--- config.mk ---
export PLATFORM = ihp-sg13g2
export DESIGN_NAME = class0_unary_gen_flat
export DESIGN_NICKNAME = d
export VERILOG_FILES = /design/src/rtl/class0_unary_gen_if.sv /design/src/rtl/class0_unary_gen.sv /design/src/flat_wrapper.sv
export SDC_FILE = /design/constraint.sdc
export NUM_CORES = 1
export LEC_CHECK = 0
export BUFFER_PORTS_ARGS = -buffer_cell sg13g2_buf_2
export CORE_AREA = 18 18 81 84
export DETAILED_ROUTE_END_ITERATION = 16
export DIE_AREA = 0 0 99 102
export HOLD_SLACK_MARGIN = 0.05
export PLACE_DENSITY = 0.55
export SYNTH_ARGS = -nofsm -noshare
export SYNTH_HDL_FRONTEND = slang
export SYNTH_SLANG_ARGS = --single-unit
--- constraint.sdc ---
create_clock -name clk -period 1.6 [get_ports clk]
set_clock_uncertainty 0.05 [all_clocks]
set_input_delay 0.24 -clock clk [delete_from_list [all_inputs] [get_ports clk]]
set_output_delay 0.24 -clock clk [all_outputs]
set_load 0.02 [all_outputs]
--- src/rtl/class0_unary_gen_if.sv ---
// Count-in / thermometer-out bundle for class0_unary_gen.
// The master offers counts and consumes the serial stream; the slave is the generator.
interface class0_unary_gen_if #(
    parameter int N     = 7,
    parameter int CNT_W = $clog2(N + 1)
);
    logic             in_valid;
    logic             in_ready;
    logic [CNT_W-1:0] in_count;
    logic [N-1:0]     vec;
    logic             vec_valid;
    logic             ser_valid;
    logic             ser_ready;
    logic             ser_bit;
    logic             ser_last;
    logic             sat;

    modport master (
        output in_valid, in_count, ser_ready,
        input  in_ready, vec, vec_valid, ser_valid, ser_bit, ser_last, sat
    );

    modport slave (
        input  in_valid, in_count, ser_ready,
        output in_ready, vec, vec_valid, ser_valid, ser_bit, ser_last, sat
    );
endinterface

--- src/rtl/class0_unary_gen.sv ---
// Regenerates an N-bit thermometer word from a count and streams it bit 0 first.
// A new count is taken on the last beat so back-to-back frames have no bubble.
module class0_unary_gen #(
    parameter int N     = 7,
    parameter int CNT_W = $clog2(N + 1)
) (
    input logic              clk,
    input logic              rst_n,
    class0_unary_gen_if.slave bus
);
    localparam int                 IDX_W    = $clog2(N);
    localparam logic [IDX_W-1:0]   IDX_LAST = IDX_W'(N - 1);
    localparam logic [IDX_W-1:0]   IDX_ONE  = IDX_W'(1);
    localparam logic [CNT_W-1:0]   CNT_MAX  = CNT_W'(N);

    typedef enum logic [0:0] {
        IDLE = 1'b0,
        SEND = 1'b1
    } state_t;

    state_t           state_r;
    state_t           state_nxt_s;
    logic [IDX_W-1:0] idx_r;
    logic [IDX_W-1:0] idx_inc_s;
    logic [N-1:0]     vec_r;
    logic [N-1:0]     load_vec_s;
    logic             vec_valid_r;
    logic             ser_valid_r;
    logic             ser_bit_r;
    logic             ser_last_r;
    logic             sat_r;
    logic             in_ready_s;
    logic             accept_s;
    logic             beat_s;
    logic             last_idx_s;
    logic             last_beat_s;
    logic             over_s;
    logic [CNT_W-1:0] cnt_s;

    // Bit k is set exactly when k lies below the requested count.
    function automatic logic [N-1:0] thermometer(input logic [CNT_W-1:0] cnt);
        logic [N-1:0] word;
        word = {N{1'b0}};
        for (int k = 0; k < N; k++) begin
            if (CNT_W'(k) < cnt) begin
                word[k] = 1'b1;
            end else begin
                word[k] = 1'b0;
            end
        end
        return word;
    endfunction

    // Beat bookkeeping and clamping of the offered count.
    always_comb begin
        beat_s      = ser_valid_r && bus.ser_ready;
        last_idx_s  = (idx_r == IDX_LAST);
        last_beat_s = beat_s && last_idx_s;
        idx_inc_s   = idx_r + IDX_ONE;
        if (bus.in_count > CNT_MAX) begin
            over_s = 1'b1;
            cnt_s  = CNT_MAX;
        end else begin
            over_s = 1'b0;
            cnt_s  = bus.in_count;
        end
        load_vec_s = thermometer(cnt_s);
    end

    // Next-state and input-side ready.
    always_comb begin
        state_nxt_s = state_r;
        in_ready_s  = 1'b0;
        case (state_r)
            IDLE: begin
                in_ready_s = 1'b1;
                if (bus.in_valid) begin
                    state_nxt_s = SEND;
                end else begin
                    state_nxt_s = IDLE;
                end
            end
            SEND: begin
                // Only the final beat of a frame can overlap with loading the next one.
                in_ready_s = bus.ser_ready && last_idx_s;
                if (last_beat_s && !bus.in_valid) begin
                    state_nxt_s = IDLE;
                end else begin
                    state_nxt_s = SEND;
                end
            end
            default: begin
                state_nxt_s = IDLE;
                in_ready_s  = 1'b0;
            end
        endcase
        accept_s = bus.in_valid && in_ready_s;
    end

    // Frame registers: load on accept, advance on each beat, drop valid after the last beat.
    always_ff @(posedge clk or negedge rst_n) begin
        if (!rst_n) begin
            state_r     <= IDLE;
            idx_r       <= {IDX_W{1'b0}};
            vec_r       <= {N{1'b0}};
            vec_valid_r <= 1'b0;
            ser_valid_r <= 1'b0;
            ser_bit_r   <= 1'b0;
            ser_last_r  <= 1'b0;
            sat_r       <= 1'b0;
        end else begin
            state_r <= state_nxt_s;
            if (accept_s) begin
                vec_r       <= load_vec_s;
                idx_r       <= {IDX_W{1'b0}};
                vec_valid_r <= 1'b1;
                ser_valid_r <= 1'b1;
                ser_bit_r   <= load_vec_s[0];
                ser_last_r  <= 1'b0;
            end else if (last_beat_s) begin
                idx_r       <= {IDX_W{1'b0}};
                vec_valid_r <= 1'b0;
                ser_valid_r <= 1'b0;
                ser_bit_r   <= 1'b0;
                ser_last_r  <= 1'b0;
            end else if (beat_s) begin
                idx_r      <= idx_inc_s;
                ser_bit_r  <= vec_r[idx_inc_s];
                ser_last_r <= (idx_inc_s == IDX_LAST);
            end
            if (accept_s && over_s) begin
                sat_r <= 1'b1;
            end
        end
    end

    assign bus.in_ready  = in_ready_s;
    assign bus.vec       = vec_r;
    assign bus.vec_valid = vec_valid_r;
    assign bus.ser_valid = ser_valid_r;
    assign bus.ser_bit   = ser_bit_r;
    assign bus.ser_last  = ser_last_r;
    assign bus.sat       = sat_r;
endmodule
--- src/flat_wrapper.sv ---
// flat-port wrapper written by rule: the top's interface ports become plain ports
module class0_unary_gen_flat 
#(
    parameter int N     = 7,
    parameter int CNT_W = $clog2(N + 1)
)
  (clk, rst_n, bus_in_valid, bus_in_count, bus_ser_ready, bus_in_ready, bus_vec, bus_vec_valid, bus_ser_valid, bus_ser_bit, bus_ser_last, bus_sat);
  class0_unary_gen_if #(.N(N), .CNT_W(CNT_W)) bus_i ();
  input logic clk;
  input logic rst_n;
  input wire logic [$bits(bus_i.in_valid)-1:0] bus_in_valid;
  input wire logic [$bits(bus_i.in_count)-1:0] bus_in_count;
  input wire logic [$bits(bus_i.ser_ready)-1:0] bus_ser_ready;
  output wire logic [$bits(bus_i.in_ready)-1:0] bus_in_ready;
  output wire logic [$bits(bus_i.vec)-1:0] bus_vec;
  output wire logic [$bits(bus_i.vec_valid)-1:0] bus_vec_valid;
  output wire logic [$bits(bus_i.ser_valid)-1:0] bus_ser_valid;
  output wire logic [$bits(bus_i.ser_bit)-1:0] bus_ser_bit;
  output wire logic [$bits(bus_i.ser_last)-1:0] bus_ser_last;
  output wire logic [$bits(bus_i.sat)-1:0] bus_sat;
  assign bus_i.in_valid = bus_in_valid;
  assign bus_i.in_count = bus_in_count;
  assign bus_i.ser_ready = bus_ser_ready;
  assign bus_in_ready = bus_i.in_ready;
  assign bus_vec = bus_i.vec;
  assign bus_vec_valid = bus_i.vec_valid;
  assign bus_ser_valid = bus_i.ser_valid;
  assign bus_ser_bit = bus_i.ser_bit;
  assign bus_ser_last = bus_i.ser_last;
  assign bus_sat = bus_i.sat;
  class0_unary_gen #(.N(N), .CNT_W(CNT_W)) u_core (.clk(clk), .rst_n(rst_n), .bus(bus_i));
endmodule
==> results of run 1 <==
per-stage QoR:
step | util (%) | hold slack [ns]
finish | 36.92 | 0.2207
global route | 36.92 | 0.2215
CTS | 36.92 | 0.2104
detailed placement | 36.24 | 0.2375
global placement | 36.24 | 0.2525
floorplan | - | 0.2410
cells in the mapped netlist, types with 2 or more instances:
library cell,number
nor2_1,5
nand3_1,2
mux2_1,3
and2_2,2
nand4_1,3
a21oi_1,11
buf_8,3
a22oi_1,3
nand2_1,4
buf_1,2
inv_1,3
o21ai_1,3
a21o_1,3
dfrbpq_1,14
nand2b_1,2
nor3_1,2
and2_1,4
registers in the layout (all words and copies together), names as in the netlist:
register,cells
u_core.bus.vec,7
u_core.idx_r,3
u_core.bus.ser_bit,1
u_core.bus.ser_last,1
u_core.bus.vec_valid,1
u_core.state_r,1
kinds of logic after synthesis:
logic type	Yosys count	share of synthesized area, %
multiplexers	5	8.267
buffers and inverters	9	8.534
AND/OR/NAND/NOR	27	17.73
AO/OA/AOI/OAI	20	14.53
flip-flops	14	50.40
other	1	0.5334
where the power goes:
part           switching, W  total [W]  internal, W
clock             0.0000649   0.000103    0.0000377
combinational      0.000229   0.000435     0.000206
sequential        0.0000732   0.000742     0.000669
critical path, cell delays in order (launching register included):
cell and delay, ns:
dfrbpq_1 0.26, nor2b_2 0.17, a21o_1 0.20, buf_2 0.14
routing by layer:
| metal | wire length [um] | vias to the layer above | GRT usage [%] |
|---|---|---|---|
| Metal1 | - | 312 | - |
| Metal2 | 1144 | 258 | 8.510 |
| Metal3 | 1180 | 8 | 6.094 |
| Metal4 | 15 | 0 | 0 |
| Metal5 | 0 | - | 0 |
cell type report:
cell class | count | area (um2)
clock buffer | 3 | 27.22
multi-input combinational | 52 | 551.6
inverter | 3 | 16.33
timing repair buffer | 22 | 192.3
sequential | 14 | 685.8
fill | 265 | 2529
tie | 1 | 7.258
how the worst max path moves through the flow:
stage                          startpoint            endpoint  slack, ns  depth (start not counted)
after floorplan           u_core.idx_r[1]   u_core.bus.vec[5]       0.52                          7
after global placement      bus_ser_ready  u_core.bus.ser_bit       0.43                          6
after detailed placement    bus_ser_ready  u_core.bus.ser_bit       0.39                          6
after CTS                 u_core.idx_r[2]        bus_in_ready       0.35                          3
after global routing      u_core.idx_r[2]        bus_in_ready       0.29                          3
final                     u_core.idx_r[2]        bus_in_ready       0.37                          3
==> flow_summary.json, run 1 <==
{
  "placed_cell_area_mm2": 0.001453,
  "die_h_um": 102,
  "rows": 17,
  "p_leak_nw": 163.3,
  "finalNonFillerCells": 95,
  "status": "finished, final reports clean",
  "crit_path_max_fanout": 7,
  "gr-usage-all-layers_pct": 3.598,
  "wl_per_cell_um": 24.63,
  "design.core.area_mm2": 0.004010,
  "gp_congestion": 0.5036,
  "syn_area_mm2": 0.001361,
  "hold_viol": 0,
  "portBuffers": 18,
  "power.density_mw_per_mm2": 864.3,
  "dp_hpwl_mm": 1.902,
  "synth_top_cell_by_area": "dfrbpq_1",
  "cts_hold_buf": 0,
  "setup_viol": 0,
  "power_w": 0.001280,
  "grt_pass1_vias": 621,
  "fin_crit_sh_pct": 77.14,
  "start_kind": "flip-flop",
  "drt-initial-drc-count": 49,
  "ys_top_cells_by_area": "dfrbpq_1, a21oi_1, buf_8, mux2_1, mux4_1",
  "ys_types": 24,
  "max_cap_viol_count": 0,
  "rsz0062_at_grt": "false",
  "crit_path_end_kind": "primary output",
  "io_pins": 20,
  "area_growth_pct": 8.800,
  "r2r-end": "u_core.bus.vec_valid",
  "cts_sinks": 14,
  "finalMaxSlewViolations": 0,
  "seq_area_frac_synth_pct": 50.40,
  "drive_gt1_share_pct": 26.32,
  "synth-main-ff-cell": "dfrbpq_1",
  "antennaDiodeCount": 0,
  "dr.pass1.iters": 3,
  "cts_made_buffers": 3,
  "min_path_type": "in -> reg",
  "cts_resized": 0,
  "clk_latency_ns": 0.17,
  "required_ns": 1.31,
  "root_buffer": "buf_2",
  "path_clk_slew_ns": 0.07,
  "htree_levels": 1,
  "synthCells": 76,
  "start_util_pct": 33.94,
  "drt-vias-per-instance": 6.084,
  "final_area_mm2": 0.001481,
  "syn_nets": 83,
  "irDropWorstVdd_mv": 3.439,
  "worst_slack_ns": 0.3657,
  "path_class": "reg -> out",
  "drv_fanout": 0,
  "cts_tree": "done",
  "grt_max_degree": 9,
  "fin_tns_setup_ns": 0,
  "layout_common_cells": "buf_2, dfrbpq_1, a21oi_1",
  "die_w_um": 99,
  "cts_setup_buffers": 0,
  "hold_depth": 3,
  "clockBufferDepth": 2,
  "netlist.area_leader.share_pct": 50.40,
  "timing.rr.start": "u_core.idx_r[2]",
  "overflow": 0,
  "reg2reg_slack_ns": 0.39,
  "dp.cells": 92,
  "drc": 0,
  "cp.arrival_ns": 0.94,
  "nWellTaps": 0,
  "detail-route-antenna-nets": 0,
  "yosysWarnings": 1,
  "timing.fmax_mhz": 810.2,
  "hold_end": "u_core.idx_r[1]",
  "r2r_cells": 5,
  "dieArea_mm2": 0.01010,
  "final_common_cell": "buf_2",
  "avgSynthCellArea_um2": 17.91,
  "postRouteWirelength_mm": 2.340,
  "pre_cts_slack_ns": 0.3917,
  "grt_pass1_wl_mm": 3.924,
  "synth_seq_cells": 14,
  "tightest_slew_ns": 0.2032,
  "via_count": 578,
  "worstHoldStart": "bus_ser_ready",
  "antenna_found_initial": 0,
  "final_nets": 104,
  "fin_crit_ns": 1.234,
  "max-slew-margin-rel_pct": 91.90
}
Power figures use the tool's default switching activity.
==> inputs of run 2 (changes only) <==
==> constraint.sdc (replaced) <==
create_clock -name clk -period 1.2 [get_ports clk]
set_clock_uncertainty 0.05 [all_clocks]
set_input_delay 0.18 -clock clk [delete_from_list [all_inputs] [get_ports clk]]
set_output_delay 0.18 -clock clk [all_outputs]
set_load 0.02 [all_outputs]
==> run 2 against run 1 <==
Compared with the run above:
- non-clock buffer count rose by 2
- sequential power grew 33%
- count of clock-buffer cells in the layout did not move
- first-iteration DRC count increased by 18%
- via count up 2.4%
- utilization up 0.50 points
- die area stayed put
- critical path depth grew 1
- setup slack got worse by 0.27 ns
- clock power up 37%
- final cell count increased by 2.1%
- critical endpoint unchanged
==> flow_summary.json, run 2 (synthesis results as in run 1) <==
{
  "worst_slack_ns": 0.09333,
  "max-slew-margin-rel_pct": 91.01,
  "clk_latency_ns": 0.18,
  "area_growth_pct": 10.27,
  "nWellTaps": 0,
  "crit_path_end_kind": "primary output",
  "cp_num_buf_inv": 2,
  "grt_pass1_vias": 617,
  "fin_tns_setup_ns": 0,
  "path_clk_slew_ns": 0.08,
  "drv_fanout": 0,
  "portBuffers": 18,
  "final_nets": 106,
  "design.core.area_mm2": 0.004010,
  "slowest_stage": "dfrbpq_1",
  "crit_top_cell": "buf_2",
  "antenna_found_initial": 0,
  "p_leak_nw": 160.2,
  "root_buffer": "buf_2",
  "rows": 17,
  "final_area_mm2": 0.001501,
  "via_count": 592,
  "layout_common_cells": "buf_2, dfrbpq_1, a21oi_1",
  "path_cells": "nor2b_2, a21o_1, buf_2, buf_2",
  "placed_cell_area_mm2": 0.001471,
  "postRouteWirelength_mm": 2.541,
  "cts_sinks": 14,
  "min_path_type": "in -> reg",
  "dieArea_mm2": 0.01010,
  "dp.cells": 94,
  "dr.pass1.iters": 4,
  "drt-initial-drc-count": 58,
  "cp.arrival_ns": 0.88,
  "max_cap_viol_count": 0,
  "largest_reg_flops": 7,
  "start_kind": "flip-flop",
  "grt_pass1_wl_mm": 4.089,
  "slowest_delay_ns": 0.20,
  "drt-vias-per-instance": 6.103,
  "fin_crit_ns": 1.107,
  "io_pins": 20,
  "tightest_slew_ns": 0.2254,
  "overflow": 0,
  "die_w_um": 99,
  "gr-usage-all-layers_pct": 3.796,
  "fin_util_pct": 37.42,
  "dp_hpwl_mm": 1.977,
  "cts_tree": "done",
  "timing.fmax_mhz": 903.6,
  "gp_congestion": 0.5146,
  "hold_depth": 3,
  "required_ns": 0.97,
  "hold_viol": 0,
  "r2r_cells": 5,
  "clockBufferDepth": 2,
  "cts_made_buffers": 3,
  "cp_top_family": "buffers and inverters",
  "finalNonFillerCells": 97,
  "fin_crit_sh_pct": 92.22,
  "start_util_pct": 33.94,
  "final_common_cell": "buf_2",
  "cts_hold_buf": 0,
  "die_h_um": 102,
  "path_class": "reg -> out",
  "power.density_mw_per_mm2": 1158,
  "setup_viol": 0,
  "drive_gt1_share_pct": 28.87,
  "antennaDiodeCount": 0,
  "wl_per_cell_um": 26.20,
  "detail-route-antenna-nets": 0,
  "crit_path_max_fanout": 6,
  "status": "finished, final reports clean",
  "htree_levels": 1,
  "irDropWorstVdd_mv": 3.576,
  "rsz0062_at_grt": "false",
  "grt_max_degree": 9,
  "pre_cts_slack_ns": 0.1393,
  "finalMaxSlewViolations": 0,
  "drc": 0,
  "crit_cells": 4
}
run 2: stage by stage:
step | hold WS (ns) | power, W
final | 0.1452 | 0.001737
after global routing | 0.1480 | 0.001837
after global placement | 0.2431 | 0.001615
after detailed placement | 0.2408 | 0.001615
after CTS | 0.1446 | 0.001748
after floorplan | 0.2270 | 0.001431
run 2: cell type report:
class | instances | area [um2]
multi-input combinational | 52 | 551.6
inverter | 3 | 16.33
clock buffer | 3 | 27.22
fill | 273 | 2509
sequential | 14 | 685.8
tie | 1 | 7.258
timing repair buffer | 24 | 212.3
run 2: final timing paths:
kind	start	to	slack [ns]
max reg2reg	u_core.idx_r[2]	u_core.bus.ser_bit	0.16
min	bus_ser_ready	u_core.idx_r[1]	0.15
max	u_core.idx_r[2]	bus_in_ready	0.09
max in group asynchronous	rst_n	u_core.bus.ser_bit	0.70
min in group asynchronous	rst_n	u_core.bus.vec[6]	0.18
min reg2reg	u_core.bus.vec[0]	u_core.bus.vec[0]	0.26
run 2: layer usage:
layer / share of wire [%] / routed length, um / track usage (%)
Metal2: 50 / 1279 / 9.168
Metal5: 0 / 0 / 0
Metal4: 0.12 / 3 / 0
Metal3: 50 / 1258 / 6.280
run 2: worst min-delay path, stage by stage:
cell and delay [ns]:
buf_2 0.07, nand4_1 0.04, a21oi_1 0.06
run 2: where the power goes:
group	total, W	internal [W]	switching [W]
combinational	0.000611	0.000283	0.000328
sequential	0.000984	0.000891	0.0000929
clock	0.000141	0.0000504	0.0000908
run 2: timing repair:
action                     4_1_cts  5_1_grt
setup endpoints to repair        0        1
gates resized for setup          0        1
hold endpoints to repair         0        0
setup buffers                    0        0
